$ cat src/rtl/l2_mem_adaptor.sv
// l2_mem_adaptor: bridges 256-bit cache line requests to four 64-bit memory
// beats. Reads assemble beats into line_o; writes stream a latched line out
// low beat first. A one-cycle resp_o pulse marks completion.
// Optional feature macro: L2_ADAPTOR_PERF_EN adds completed-line counters
// rd_count_o / wr_count_o.
module l2_mem_adaptor (
  input  logic         clk,
  input  logic         rst,
  // cache side
  input  logic [255:0] line_i,
  output logic [255:0] line_o,
  input  logic [31:0]  address_i,
  input  logic         read_i,
  input  logic         write_i,
  output logic         resp_o,
  // memory side
  output logic [63:0]  burst_o,
  input  logic [63:0]  burst_i,
  output logic [31:0]  address_o,
  output logic         read_o,
  output logic         write_o,
  input  logic         resp_i
`ifdef L2_ADAPTOR_PERF_EN
  ,
  output logic [31:0]  rd_count_o,
  output logic [31:0]  wr_count_o
`endif
);

  typedef enum logic [1:0] {
    IDLE     = 2'd0,
    RD_BURST = 2'd1,
    WR_BURST = 2'd2,
    DONE     = 2'd3
  } state_t;

  state_t      state_reg, state_next;
  logic [1:0]  cnt_reg, cnt_next;
  logic [31:0] address_reg;
  logic [63:0] rd_beat_reg [4];
  logic [63:0] wr_beat_reg [4];

  logic        accept_rd;
  logic        accept_wr;
  logic        rd_store;

  // Next-state, beat counter and output decode; outputs come only from registers.
  always_comb begin
    state_next = state_reg;
    cnt_next   = cnt_reg;
    accept_rd  = 1'b0;
    accept_wr  = 1'b0;
    rd_store   = 1'b0;
    read_o     = 1'b0;
    write_o    = 1'b0;
    resp_o     = 1'b0;
    burst_o    = 64'd0;
    case (state_reg)
      IDLE: begin
        // read has priority when both requests arrive together
        if (read_i) begin
          accept_rd  = 1'b1;
          cnt_next   = 2'd0;
          state_next = RD_BURST;
        end else if (write_i) begin
          accept_wr  = 1'b1;
          cnt_next   = 2'd0;
          state_next = WR_BURST;
        end
      end
      RD_BURST: begin
        read_o = 1'b1;
        if (resp_i) begin
          rd_store = 1'b1;
          cnt_next = cnt_reg + 2'd1;
          if (cnt_reg == 2'd3) state_next = DONE;
        end
      end
      WR_BURST: begin
        write_o = 1'b1;
        burst_o = wr_beat_reg[cnt_reg];
        if (resp_i) begin
          cnt_next = cnt_reg + 2'd1;
          if (cnt_reg == 2'd3) state_next = DONE;
        end
      end
      DONE: begin
        resp_o     = 1'b1;
        state_next = IDLE;
      end
      default: state_next = IDLE;
    endcase
  end

  // State and beat counter registers.
  always_ff @(posedge clk) begin
    if (!rst) begin
      state_reg <= IDLE;
      cnt_reg   <= 2'd0;
    end else begin
      state_reg <= state_next;
      cnt_reg   <= cnt_next;
    end
  end

  // Line-aligned burst address, held until the next accepted request.
  always_ff @(posedge clk) begin
    if (!rst) begin
      address_reg <= 32'd0;
    end else if (accept_rd || accept_wr) begin
      address_reg <= address_i & ~32'h0000_001F;
    end
  end

  assign address_o = address_reg;

  // One storage slice per 64-bit beat for both the read line and write line.
  generate
    for (genvar gi = 0; gi < 4; gi++) begin : g_beat
      // Read beat gi captured when the counter points at it.
      always_ff @(posedge clk) begin
        if (!rst) begin
          rd_beat_reg[gi] <= 64'd0;
        end else if (rd_store && (cnt_reg == 2'(gi))) begin
          rd_beat_reg[gi] <= burst_i;
        end
      end

      // Write line slice gi latched when a write is accepted.
      always_ff @(posedge clk) begin
        if (!rst) begin
          wr_beat_reg[gi] <= 64'd0;
        end else if (accept_wr) begin
          wr_beat_reg[gi] <= line_i[64*gi +: 64];
        end
      end

      assign line_o[64*gi +: 64] = rd_beat_reg[gi];
    end
  endgenerate

`ifdef L2_ADAPTOR_PERF_EN
  logic        op_rd_reg;
  logic [31:0] rd_count_reg;
  logic [31:0] wr_count_reg;

  // Remember which kind of transfer is in flight for the DONE-cycle count.
  always_ff @(posedge clk) begin
    if (!rst) begin
      op_rd_reg <= 1'b0;
    end else if (accept_rd) begin
      op_rd_reg <= 1'b1;
    end else if (accept_wr) begin
      op_rd_reg <= 1'b0;
    end
  end

  // Completed-line counters, wrapping naturally at 2^32.
  always_ff @(posedge clk) begin
    if (!rst) begin
      rd_count_reg <= 32'd0;
      wr_count_reg <= 32'd0;
    end else if (state_reg == DONE) begin
      if (op_rd_reg) rd_count_reg <= rd_count_reg + 32'd1;
      else           wr_count_reg <= wr_count_reg + 32'd1;
    end
  end

  assign rd_count_o = rd_count_reg;
  assign wr_count_o = wr_count_reg;
`endif

endmodule

$ cat config.mk
export PLATFORM = ihp-sg13g2
export DESIGN_NAME = l2_mem_adaptor
export DESIGN_NICKNAME = d
export VERILOG_FILES = /design/src/rtl/l2_mem_adaptor.sv
export SDC_FILE = /design/constraint.sdc
export NUM_CORES = 1
export LEC_CHECK = 0
export ABC_AREA = 0
export BUFFER_PORTS_ARGS = -buffer_cell sg13g2_buf_2
export CORE_MARGIN = 20
export CORE_UTILIZATION = 59
export CTS_BUF_LIST = sg13g2_buf_8
export DETAILED_ROUTE_END_ITERATION = 6
export PLACE_DENSITY = 0.95
export SLEW_MARGIN = 20
export SYNTH_ARGS = -nofsm -noshare
export SYNTH_HDL_FRONTEND = slang
export SYNTH_SLANG_ARGS = --single-unit
$ cat constraint.sdc
create_clock -name clk -period 2.82 [get_ports clk]
set_input_delay 0.141 -clock clk [delete_from_list [all_inputs] [get_ports clk]]
set_output_delay 0.141 -clock clk [all_outputs]
set_load 0.05 [all_outputs]
$ cat ihp-sg13g2_excerpts/config.mk
# From ihp-sg13g2/config.mk (excerpt)
# The design's config.mk overrides what is set with ?=.
export DONT_USE_CELLS += \
sg13g2_lgcp_1 \
sg13g2_sighold \
sg13g2_slgcp_1 \
sg13g2_dfrbp_2
export IO_PLACER_V ?= Metal2
export IO_PLACER_H ?= Metal3
export MIN_ROUTING_LAYER    ?= Metal2
export MAX_ROUTING_LAYER    ?= Metal5
$ cat ihp-sg13g2_excerpts/tech.lef
# From ihp-sg13g2/lef/sg13g2_tech.lef (excerpt)
LAYER Metal2
  TYPE ROUTING ;
  DIRECTION VERTICAL ;
  PITCH 0.48 ;
  WIDTH 0.20 ;
END Metal2
LAYER Metal3
  TYPE ROUTING ;
  DIRECTION HORIZONTAL ;
  PITCH 0.42 ;
  WIDTH 0.20 ;
END Metal3
LAYER Metal4
  TYPE ROUTING ;
  DIRECTION VERTICAL ;
  PITCH 0.48 ;
  WIDTH 0.20 ;
END Metal4
LAYER Metal5
  TYPE ROUTING ;
  DIRECTION HORIZONTAL ;
  PITCH 0.42 ;
  WIDTH 0.20 ;
END Metal5
# From ihp-sg13g2/lef/sg13g2_stdcell.lef (excerpt)
SITE CoreSite
  CLASS CORE ;
  SIZE 0.48 BY 3.78 ;
END CoreSite
$ cat ihp-sg13g2_excerpts/setRC.tcl
# From ihp-sg13g2/setRC.tcl (excerpt)
# Resistance in kohm and capacitance in pF, per um of wire. Final timing uses extracted values instead.
set_layer_rc -layer Metal2 -resistance 2.53519E-03 -capacitance 1.69121E-04
set_layer_rc -layer Metal3 -resistance 1.54329E-03 -capacitance 1.82832E-04
set_layer_rc -layer Metal4 -resistance 6.31424E-04 -capacitance 1.66454E-04
set_layer_rc -layer Metal5 -resistance 6.84051E-04 -capacitance 8.57431E-05
set_wire_rc -signal -resistance 2.07259E-03 -capacitance 1.73072E-04
set_wire_rc -clock -resistance 2.48603E-03 -capacitance 1.44812E-04
$ cat ihp-sg13g2_excerpts/cells.lib
/* Parts of the Liberty data used for synthesis and timing (excerpt, values as in the source). It
   holds, for a selection of cell families, the type with the most total area after synthesis (run
   1). It also covers part of the worst setup path after synthesis (run 1). Delay tables are given
   for some arcs of that path, cut to the rows and columns near its slews and loads. Other cells,
   attributes and tables are omitted. */
/* ihp-sg13g2/lib/sg13g2_stdcell_typ_1p20V_25C.lib */
library (sg13g2_stdcell_typ_1p20V_25C) {
  delay_model : table_lookup;
  capacitive_load_unit (1,pf);
  leakage_power_unit : "1pW";
  time_unit : "1ns";
  voltage_unit : "1V";
  input_threshold_pct_fall : 50;
  input_threshold_pct_rise : 50;
  nom_temperature : 25;
  nom_voltage : 1.2;
  output_threshold_pct_fall : 50;
  output_threshold_pct_rise : 50;
  slew_lower_threshold_pct_fall : 20;
  slew_lower_threshold_pct_rise : 20;
  slew_upper_threshold_pct_fall : 80;
  slew_upper_threshold_pct_rise : 80;
  operating_conditions (sg13g2_stdcell_typ_1p20V_25C) {
    process : 1;
    temperature : 25;
    voltage : 1.2;
  }
  lu_table_template (TIMING_DELAY_7x7ds1) {
    variable_1 : input_net_transition;
    variable_2 : total_output_net_capacitance;
  }
  cell (sg13g2_and2_1) {
    area : 9.072;
    cell_leakage_power : 137.61;
    pin (X) {
      direction : "output";
      function : "(A*B)";
      max_capacitance : 0.3;
      timing () {
        related_pin : "A";
        timing_sense : positive_unate;
        timing_type : combinational;
        cell_rise (TIMING_DELAY_7x7ds1) {
          index_1 ("0.174, 0.3294");
          index_2 ("0.0234, 0.039, 0.0648, 0.108");
          values ( \
            "0.190195, 0.234048, 0.305842, 0.425474", \
            "0.222967, 0.266575, 0.337999, 0.457728" \
          );
        }
      }
    }
    pin (A) {
      direction : "input";
      capacitance : 0.00254256;
    }
    pin (B) {
      direction : "input";
      capacitance : 0.00253612;
    }
  }
  cell (sg13g2_buf_8) {
    area : 23.5872;
    pin (X) {
      direction : "output";
      function : "A";
      max_capacitance : 2.4;
      timing () {
        related_pin : "A";
        timing_sense : positive_unate;
        timing_type : combinational;
        cell_rise (TIMING_DELAY_7x7ds1) {
          index_1 ("0.0186, 0.0966");
          index_2 ("0.001, 0.1872");
          values ( \
            "0.0558704, 0.128711", \
            "0.0936785, 0.167695" \
          );
        }
      }
    }
    pin (A) {
      direction : "input";
      capacitance : 0.00856578;
    }
  }
  cell (sg13g2_dfrbpq_1) {
    area : 48.9888;
    cell_leakage_power : 510.516;
    pin (Q) {
      direction : "output";
      function : "IQ";
      max_capacitance : 0.3;
      timing () {
        related_pin : "CLK";
        timing_sense : non_unate;
        timing_type : rising_edge;
        cell_rise (TIMING_DELAY_7x7ds1) {
          index_1 ("0.0186, 0.0966, 0.174");
          index_2 ("0.001, 0.0234");
          values ( \
            "0.156312, 0.221556", \
            "0.193883, 0.259702", \
            "0.219552, 0.28525" \
          );
        }
      }
    }
    pin (CLK) {
      direction : "input";
      capacitance : 0.00276968;
    }
    pin (D) {
      direction : "input";
      capacitance : 0.00141962;
    }
    pin (RESET_B) {
      direction : "input";
      capacitance : 0.00508666;
    }
    ff (IQ,IQN) {
      clear : "RESET_B'";
      clocked_on : "CLK";
      next_state : "D";
    }
  }
  cell (sg13g2_mux2_1) {
    area : 18.144;
    cell_leakage_power : 246.339;
    pin (X) {
      direction : "output";
      function : "(!S*A0)+(S*A1)";
      max_capacitance : 0.3;
    }
    pin (A0) {
      direction : "input";
      capacitance : 0.00278055;
    }
    pin (A1) {
      direction : "input";
      capacitance : 0.00288461;
    }
    pin (S) {
      direction : "input";
      capacitance : 0.00505031;
    }
  }
  cell (sg13g2_nor2b_1) {
    area : 9.072;
    pin (Y) {
      direction : "output";
      function : "!(A+!B_N)";
      max_capacitance : 0.3;
      timing () {
        related_pin : "B_N";
        timing_sense : positive_unate;
        timing_type : combinational;
        cell_rise (TIMING_DELAY_7x7ds1) {
          index_1 ("0.0186, 0.0966");
          index_2 ("0.001, 0.0234, 0.039");
          values ( \
            "0.0718906, 0.203199, 0.292994", \
            "0.105429, 0.236985, 0.327056" \
          );
        }
      }
    }
    pin (A) {
      direction : "input";
      capacitance : 0.00292348;
    }
    pin (B_N) {
      direction : "input";
      capacitance : 0.00226593;
    }
  }
}
* Use of the excerpt's cells after synthesis (run 1)
** Instances and area
- dfrbpq_1 :: count 545, total area 26698.9 µm²
- mux2_1 :: count 256, total area 4644.9 µm²
- and2_1 :: count 321, total area 2912.1 µm²
- buf_8 :: count 39, total area 919.9 µm²
- nor2b_1 :: count 2, total area 18.1 µm²
- types not in the excerpt (26) :: count 1138, total area 12646.4 µm²
- total :: count 2301, total area 47840.3 µm²

* Slew, load and delay along the worst setup path after synthesis (run 1)
OpenSTA, ideal clock, no wires.
** Launch
- Path type :: register to output
- Clock arrival at the launching flip-flop :: 0.0000 ns
** Arc by arc
- dfrbpq_1 :: timing arc CLK to Q, transitions rise to rise, input transition 0.0000 ns, fanout 1, output load 0.0087 pF, arc delay 0.1698 ns
- buf_8 :: timing arc A to X, transitions rise to rise, input transition 0.0467 ns, fanout 6, output load 0.0164 pF, arc delay 0.0756 ns
- nor2b_1 :: timing arc B_N to Y, transitions rise to rise, input transition 0.0231 ns, fanout 1, output load 0.0027 pF, arc delay 0.0836 ns
- buf_2 :: timing arc A to X, transitions rise to rise, input transition 0.0425 ns, fanout 4, output load 0.0102 pF, arc delay 0.0817 ns
- buf_1 :: timing arc A to X, transitions rise to rise, input transition 0.0338 ns, fanout 10, output load 0.0729 pF, arc delay 0.2599 ns
- and2_1 :: timing arc A to X, transitions rise to rise, input transition 0.3035 ns, fanout 1, output load 0.0500 pF, arc delay 0.2916 ns
** At the end point
- Data arrival time :: 0.9622 ns
- Data required time :: 2.6790 ns
- Slack :: 1.7168 ns

==> results.sh, run 1 <==
export IMPL_die_area_mm2=0.105
export IMPL_initial_core_util_pct=60.2
export IMPL_cts_sinks=545
export IMPL_critPathRequiredTime_ps=2680
export IMPL_hold_class="in2reg"
export IMPL_area_growth_pct=35.8
export IMPL_finalHoldViolations=0
export IMPL_htreeDepth=4
export IMPL_synth_distinct_cells=31
export IMPL_gp_congestion=0.667
export IMPL_clk_pin_slew_worst_paths_ps=40
export IMPL_placed_area_mm2=0.0571
export IMPL_yosysWarningCount=1
export IMPL_drc=0
export IMPL_grt_pass1_wl_mm=247
export IMPL_firstDrtPassIters=5
export IMPL_drt_iter0_drc=3899
export IMPL_fmax_ghz=0.436
export IMPL_overflow=0
export IMPL_io_pins=712
export IMPL_yosysSeqAreaShare_pct=55.8
export IMPL_status="finished, violations left"
export IMPL_startpoint_type="flop"
export IMPL_fp_dieH_um=325
export IMPL_synth_cells=2301
export IMPL_tightest_slew_ps=755
export IMPL_synth_seq_cells=545
export IMPL_grt_total_usage_pct=21.5
export IMPL_p_leak_nw=1540
export IMPL_synth_avg_cell_area_um2=20.8
export IMPL_slew_headroom_pct=69.9
export IMPL_end_kind="primary output"
export IMPL_taps=0
export IMPL_core_mm2=0.0795
export IMPL_grt_pass1_vias=26350
export IMPL_antenna_cells=0
export IMPL_synth_area_mm2=0.0478
export IMPL_nNetsFinal=4426
export IMPL_wl_mm=181
export IMPL_num_vias=28789
export IMPL_fp_dieW_um=325
export IMPL_arrival_ps=2150
export IMPL_place_ws_ps=874
export IMPL_peakVddDrop_uv=5260
export IMPL_rows=74
export IMPL_drv_fanout=1
export IMPL_power_density_mw_per_mm2=272
export IMPL_grt_max_degree=17
export IMPL_r2r_cells=9
export IMPL_yosys_area_top_type_share_pct=55.8
export IMPL_cts_setup_buffers=0
export IMPL_post_drt_wl_per_cell_um=44.3
export IMPL_mostFrequentLayoutCells="714 x buf_2, 545 x dfrbpq_1, 545 x tiehi, 341 x dlygate4sd3_1, 321 x and2_1"
export IMPL_worstSetupPathType="reg2out"
export IMPL_fin_crit_sh_pct=81.4
export IMPL_drv_cap=0
export IMPL_violations="fanout limit"
export IMPL_yosysTopAreaCell="dfrbpq_1"
export IMPL_cts_buffers=86
export IMPL_holdPathStages=2
export IMPL_avgViaCountPerCell=7.06
export IMPL_antenna_found_initial=1
export IMPL_cts_root_buffer="buf_8"
export IMPL_postLayoutCellArea_mm2=0.0650
export IMPL_setup_viol=0
export IMPL_synth_area_leaders="dfrbpq_1 56%, mux2_1 9.7%, and2_1 6.1%, nand4_1 5.8%, o21ai_1 5.4%"
export IMPL_grt_setup_unrepaired="false"
export IMPL_finalSetupTns_ps=0
export IMPL_insertion_delay_ps=360
export IMPL_place_hpwl_mm=103
export IMPL_finalMaxSlewViolations=0
export IMPL_layout_commonest_cell="buf_2"
export IMPL_setup_ws_ps=525
export IMPL_skew_ps=10.8
export IMPL_path_max_fanout=8
export IMPL_ant_nets=0
export IMPL_layout_min_cycle_time_ps=2300
export IMPL_drive_gt1_share_pct=20.2
export IMPL_cts_max_path_buffers=3
export IMPL_numPortBuffers=701
export IMPL_cts_tree="done"
where the power goes:
group,switching [mW],internal (mW)
Sequential,0.141,10.8
Clock,2.31,2.56
Combinational,1.09,0.807
repair_timing:
item                      4_1_cts  5_1_grt
hold buffers                  339        2
gates resized for setup         0        0
hold endpoints to repair      475        4
final timing paths:
check	startpoint	endpoint	slack, ps
max	flop	burst_o[35]	520
min	burst_i[26]	rd_beat_reg[3][26]	60
max reg2reg	state_reg[0]	wr_beat_reg[2][27]	570
min reg2reg	wr_beat_reg[3][53]	wr_beat_reg[3][53]	300
worst max-delay path, cell delays in order (launching register included):
cell and delay, ps:
dfrbpq_1 350, buf_2 320, buf_1 450, mux4_1 410, and2_1 130, buf_2 140
logic make-up after synthesis:
kind of cell / count (synthesis) / synth area share (%)
and+or+nand+nor: 627 / 13.0
AOI/OAI and AO/OA: 320 / 6.10
muxes: 320 / 14.8
DFF: 545 / 55.8
buffers and inverters: 487 / 10.3
other: 2 / 0.0303
cell usage after synthesis, drive strengths merged:
library cell  count
dfrbpq          545
and2            321
o21ai           286
inv             262
nand4           257
mux2            256
buf             225
mux4             64
a21oi            30
nand3            27
nand2b            4
nor2              4
a21o              3
nor4              3
nand2             2
nor2b             2
or2               2
a221oi            1
and3              1
and4              1
nand3b            1
or3               1
or4               1
tiehi             1
tielo             1
routing by layer:
metal / GRT usage [%] / wire length [µm] / up-vias
Metal1: - / - / 11437
Metal2: 55.8 / 82100 / 13723
Metal3: 24.0 / 58200 / 3460
Metal4: 10.7 / 39300 / 169
Metal5: 0.132 / 1110 / -
final cells by class:
cell class	instances	area [µm²]
Clock buffer	98	2310
Clock inverter	1	10.9
Fill cell	2283	14500
Inverter	262	1430
Multi-Input combinational cell	1267	16200
Sequential cell	545	26700
Tie cell	550	3990
Timing Repair Buffer	1357	14300
through the flow:
step	power, mW	utilization [%]	instances	hold slack [ps]
after detailed placement	12.4	71.8	3640	290
after floorplan	12.0	-	2849	242
final	17.7	81.8	4080	55.5
after global placement	12.3	71.8	3640	286
after global routing	18.0	81.8	4080	0.740
after CTS	17.2	81.7	4078	0.296
(Power assumes the default switching activity.)
==> run 2: changes to the inputs <==
ABC_AREA = 1   (was 0)
CORE_UTILIZATION = 50   (was 59)
PLACE_DENSITY = 0.9   (was 0.95)
clock period = 2.05 ns   (was 2.82 ns; I/O delays follow)
==> run 2 against run 1 <==
- total power grew 57%
- cell count grew 12%
- critical endpoint is now burst_o[62]
- combinational power grew to 2.7 times the previous value
- the run still ends with fanout limit unresolved
==> results.sh, run 2 <==
export IMPL_numPortBuffers=701
export IMPL_fillers=3861
export IMPL_synth_distinct_cells=22
export IMPL_yosysSeqAreaShare_pct=55.9
export IMPL_finalMaxSlewViolations=0
export IMPL_slew_headroom_pct=84.3
export IMPL_internal_power_mw=20.9
export IMPL_drive_gt1_share_pct=25.2
export IMPL_htreeDepth=4
export IMPL_p_seq_share_pct=58.1
export IMPL_rows=81
export IMPL_path_max_fanout=8
export IMPL_layout_min_cycle_time_ps=1880
export IMPL_p_clk_share_pct=23.1
export IMPL_end_kind="primary output"
export IMPL_synth_area_mm2=0.0478
export IMPL_mostFrequentLayoutCells="731 x buf_2, 545 x tiehi, 543 x dfrbpq_1, 501 x nand2_1, 414 x o21ai_1"
export IMPL_yosysWarningCount=1
export IMPL_fp_dieH_um=349
export IMPL_critPathRequiredTime_ps=1950
export IMPL_critical_path_top_delay_family="buffers and inverters"
export IMPL_fmax_ghz=0.532
export IMPL_area_growth_pct=35.0
export IMPL_finalSetupTns_ps=0
export IMPL_peakVddDrop_uv=12600
export IMPL_setup_ws_ps=172
export IMPL_yosysTopAreaCell="dfrbpq_1"
export IMPL_firstDrtPassIters=5
export IMPL_yosysMostFrequentCell="dfrbpq_1"
export IMPL_setup_viol=0
export IMPL_fp_dieW_um=349
export IMPL_violations="fanout limit"
export IMPL_io_pins=712
export IMPL_avgViaCountPerCell=6.14
export IMPL_drc=0
export IMPL_synth_avg_cell_area_um2=17.3
export IMPL_num_vias=28054
export IMPL_ant_nets=0
export IMPL_status="finished, violations left"
export IMPL_slowest_stage="dfrbpq_2"
export IMPL_grt_max_degree=17
export IMPL_hold_class="in2reg"
export IMPL_startpoint_type="flop"
export IMPL_synth_common_cells="545 x dfrbpq_1, 501 x nand2_1, 414 x o21ai_1"
export IMPL_drt_iter0_drc=3062
export IMPL_taps=0
export IMPL_initial_core_util_pct=50.5
export IMPL_cpPeakStageDelay_ps=240
export IMPL_post_drt_wl_per_cell_um=35.3
export IMPL_synth_area_leaders="dfrbpq_1 56%, o21ai_1 7.9%, nand2_1 7.6%, nand2_2 6.5%, nand3_1 4.9%"
export IMPL_crit_path_cell_trace="buf_4, buf_1, buf_1, buf_2, a21oi_1, o21ai_1, a21oi_1, buf_2"
export IMPL_gp_congestion=0.655
export IMPL_netSwitchingPower_mw=6.89
export IMPL_tightest_slew_ps=393
export IMPL_grt_pass1_vias=26746
export IMPL_cts_root_buffer="buf_8"
export IMPL_die_area_mm2=0.122
export IMPL_cts_tree="done"
export IMPL_synth_cells=2755
export IMPL_antenna_found_initial=0
export IMPL_swShare_pct=24.8
export IMPL_drv_fanout=1
export IMPL_place_ws_ps=163
export IMPL_overflow=0
export IMPL_cts_sinks=545
export IMPL_grt_setup_unrepaired="false"
export IMPL_fin_crit_sh_pct=91.6
export IMPL_drv_cap=0
export IMPL_skew_ps=16.7
export IMPL_grt_total_usage_pct=16.6
export IMPL_cts_max_path_buffers=3
export IMPL_synth_main_ff_cell="dfrbpq_1"
export IMPL_cts_buffers=86
export IMPL_yosys_area_top_type_share_pct=55.9
export IMPL_finalHoldViolations=0
export IMPL_pwr_share_comb_pct=18.8
export IMPL_core_mm2=0.0945
export IMPL_power_density_mw_per_mm2=431
export IMPL_nNetsFinal=4914
export IMPL_antenna_cells=0
export IMPL_p_leak_nw=2450
export IMPL_worstSetupPathType="reg2out"
export IMPL_crit_buf_inv=5
export IMPL_synth_seq_cells=545
export IMPL_wl_mm=161
export IMPL_grt_pass1_wl_mm=225
export IMPL_clk_pin_slew_worst_paths_ps=30
export IMPL_place_hpwl_mm=101
export IMPL_arrival_ps=1780
export IMPL_insertion_delay_ps=390
export IMPL_layout_commonest_cell="buf_2"
run 2: layout make-up:
cell class | instances | area, µm² | area share [%]
flip-flops and latches | 545 | 26700 | 41.4
multi-input cells | 1698 | 15000 | 23.3
clock inverters | 2 | 14.5 | 0.0225
inverters | 300 | 1660 | 2.57
repair buffers | 1376 | 14800 | 22.9
tie cells | 550 | 3990 | 6.19
clock buffers | 98 | 2310 | 3.58
run 2: logic make-up after synthesis:
family | synth area share, %
AND/OR/NAND/NOR | 19.3
other | 0.0304
buffers and inverters | 12.6
AO/OA/AOI/OAI | 12.1
XOR/XNOR | 0.0608
flip-flops | 55.9
run 2: repair_timing:
| item | in CTS | in global routing |
|---|---|---|
| endpoints found under the setup margin | 28 | 67 |
| resized for setup | 1 | 10 |
| hold buffers | 348 | 1 |
| endpoints found under the hold margin | 541 | 1 |
| pin swaps | 0 | 1 |
| setup buffers | 0 | 3 |
run 2: worst paths after layout:
kind                                    start  slack, ps           endpoint  cells after the start
worst min register to register  address_o[20]        290      address_o[20]                      2
worst max register to register   state_reg[0]        210  rd_beat_reg[0][7]                      8
worst max-delay path                     flop        170        burst_o[62]                      8
worst min-delay path                  write_i        100       state_reg[1]                      5
run 2: per-stage QoR:
step | area, µm² | cells | power (mW) | utilization, % | hold slack, ps
4_1_cts | 64400 | 4565 | 27.1 | 68.2 | 16.3
3_5_place_dp | 56400 | 4117 | 20.6 | 59.7 | 273
5_1_grt | 64500 | 4569 | 28.5 | 68.2 | 35.0
6_report | 64500 | 4569 | 27.8 | 68.2 | 98.0
3_3_place_gp | 56400 | 4111 | 20.4 | 59.6 | 268
2_1_floorplan | 51700 | 3303 | 19.2 | - | 199
run 2: layer usage:
layer / wire length, µm / GRT usage, % / share of wire (%)
Metal5: 1480 / 0.330 / 0.92
Metal4: 24800 / 5.50 / 15
Metal3: 64200 / 23.4 / 40
Metal2: 70600 / 39.5 / 44
run 2: power groups by stage:
stage	sequential [mW]	combinational [mW]	clock, mW
after detailed placement	16.2	4.34	0
after global routing	16.2	5.50	6.78
after floorplan	16.8	2.45	0
final	16.1	5.22	6.42
after global placement	16.2	4.23	0
after CTS	16.1	4.79	6.26
run 2: worst reg2reg max path: cells and delay by family (launching register included):
kind                   cells  stage delay, ps
AND/OR/NAND/NOR            4             700
flip-flops                 1             310
buffers and inverters      4             700
==> run 3: changes to the inputs <==
CORE_UTILIZATION = 35   (was 50)
CTS_CLUSTER_SIZE = 6   (was unset)
PLACE_DENSITY = 0.69   (was 0.9)
==> run 3 against run 2 <==
- the run still ends with fanout limit unresolved
- first-iteration DRC count is 51% lower
- clock skew is 6.3 ps lower
- non-clock buffer count is 11 higher
- cell count is 0.55% higher
- largest power group unchanged
==> results.sh, run 3 (synthesis gave the netlist of run 2 again) <==
export IMPL_crit_path_cell_trace="buf_1, buf_1, buf_1, a21oi_1, o21ai_1, a21oi_1, buf_2"
export IMPL_avgViaCountPerCell=5.25
export IMPL_hold_ws_ps=72.5
export IMPL_area_growth_pct=36.0
export IMPL_antenna_cells=0
export IMPL_worstSetupPathType="reg2out"
export IMPL_drive_gt1_share_pct=25.8
export IMPL_grt_setup_unrepaired="false"
export IMPL_place_hpwl_mm=104
export IMPL_cpPeakStageDelay_ps=290
export IMPL_fin_crit_sh_pct=90.1
export IMPL_num_vias=24106
export IMPL_postLayoutCellArea_mm2=0.0650
export IMPL_drv_cap=0
export IMPL_drt_iter0_drc=1501
export IMPL_multi_input_area_mm2=0.0150
export IMPL_cts_buffers=108
export IMPL_peakVddDrop_uv=20800
export IMPL_fp_dieW_um=409
export IMPL_status="finished, violations left"
export IMPL_arrival_ps=1740
export IMPL_mostFrequentLayoutCells="745 x buf_2, 545 x tiehi, 544 x dfrbpq_1, 501 x nand2_1, 414 x o21ai_1"
export IMPL_end_kind="primary output"
export IMPL_cts_max_path_buffers=3
export IMPL_cts_sinks=545
export IMPL_grt_total_usage_pct=10.4
export IMPL_finalSetupTns_ps=0
export IMPL_slowest_stage="dfrbpq_1"
export IMPL_die_area_mm2=0.168
export IMPL_path_max_fanout=8
export IMPL_layout_commonest_cell="buf_2"
export IMPL_skew_ps=10.4
export IMPL_core_mm2=0.135
export IMPL_nNetsFinal=4947
export IMPL_cts_root_buffer="buf_8"
export IMPL_htreeDepth=4
export IMPL_overflow=0
export IMPL_hold_class="in2reg"
export IMPL_slew_headroom_pct=82.2
export IMPL_gp_congestion=0.628
export IMPL_p_leak_nw=4860
export IMPL_place_ws_ps=381
export IMPL_post_drt_wl_per_cell_um=30.2
export IMPL_grt_max_degree=17
export IMPL_grt_pass1_wl_mm=198
export IMPL_startpoint_type="flop"
export IMPL_tightest_slew_ps=445
export IMPL_critPathRequiredTime_ps=1950
export IMPL_placed_area_mm2=0.0566
export IMPL_violations="fanout limit"
export IMPL_fp_dieH_um=409
export IMPL_fmax_ghz=0.541
export IMPL_power_density_mw_per_mm2=433
export IMPL_finalHoldViolations=0
export IMPL_clk_pin_slew_worst_paths_ps=30
export IMPL_drc=0
export IMPL_drv_fanout=1
export IMPL_initial_core_util_pct=35.3
export IMPL_cts_setup_buffers=0
export IMPL_finalMaxSlewViolations=0
export IMPL_fin_total_pwr_mw=28.1
export IMPL_insertion_delay_ps=390
export IMPL_wl_mm=139
export IMPL_taps=0
export IMPL_layout_min_cycle_time_ps=1850
export IMPL_crit_path_frequent_cell="buf_1"
export IMPL_grt_pass1_vias=25076
export IMPL_setup_ws_ps=203
export IMPL_rows=97
export IMPL_antenna_found_initial=0
export IMPL_firstDrtPassIters=4
export IMPL_setup_viol=0
export IMPL_fillers=7655
export IMPL_numPortBuffers=701
export IMPL_ant_nets=0
export IMPL_final_seq_area_mm2=0.0267
export IMPL_io_pins=712
export IMPL_cts_tree="done"
## run 3: cell types whose count changed in the layout (fill, tap and decap cells not counted), sizes merged
cell,delta
dlygate4sd3,-1
buf,+27
inv,-1
## run 3: layout make-up
cell class / count / area share (%)
flip-flops and latches: 545 / 41.1
inverters: 300 / 2.55
clock buffers: 113 / 4.10
tie cells: 550 / 6.14
clock inverters: 1 / 0.00838
multi-input cells: 1698 / 23.1
repair buffers: 1387 / 23.0
## run 3: worst max-delay path: cells and delay by family (launching register included)
family	cells	cell delay, ps
AOI/OAI and AO/OA	3	270
buffers and inverters	4	800
DFF	1	290
## run 3: power by group
part / internal [mW] / switching (mW)
clock network: 4.04 / 3.00
logic: 1.68 / 3.34
registers: 15.7 / 0.339
total: 21.5 / 6.67
## run 3: what timing repair did
item                                    in CTS  in global routing
hold endpoints to repair                   541                  0
gates resized for setup                      2                  8
endpoints found under the setup margin      23                 19
pin swaps                                    0                  0
hold buffers                               348                  0
## run 3: stage by stage
stage | std cells | util [%]
after floorplan | 3303 | -
after detailed placement | 4132 | 41.8
after global placement | 4132 | 41.8
final | 4594 | 48.0
after CTS | 4594 | 48.0
after global routing | 4594 | 48.0
## run 3: final timing paths
path                       from            endpoint  slack, ps  cells past startpoint
hold reg to reg   address_o[28]       address_o[28]        290                      2
setup / recovery           flop         burst_o[34]        200                      7
setup reg to reg   state_reg[0]  rd_beat_reg[2][11]        410                      8
hold / removal           read_i        state_reg[1]         70                      6
## run 3: layer usage
metal	wire length [µm]	track usage (%)	share of wire [%]	up-vias
Metal1	-	-	-	12411
Metal3	65800	17.8	47	712
Metal4	5390	0.681	3.9	22
Metal5	287	0.0387	0.21	-
Metal2	67100	23.7	48	10961
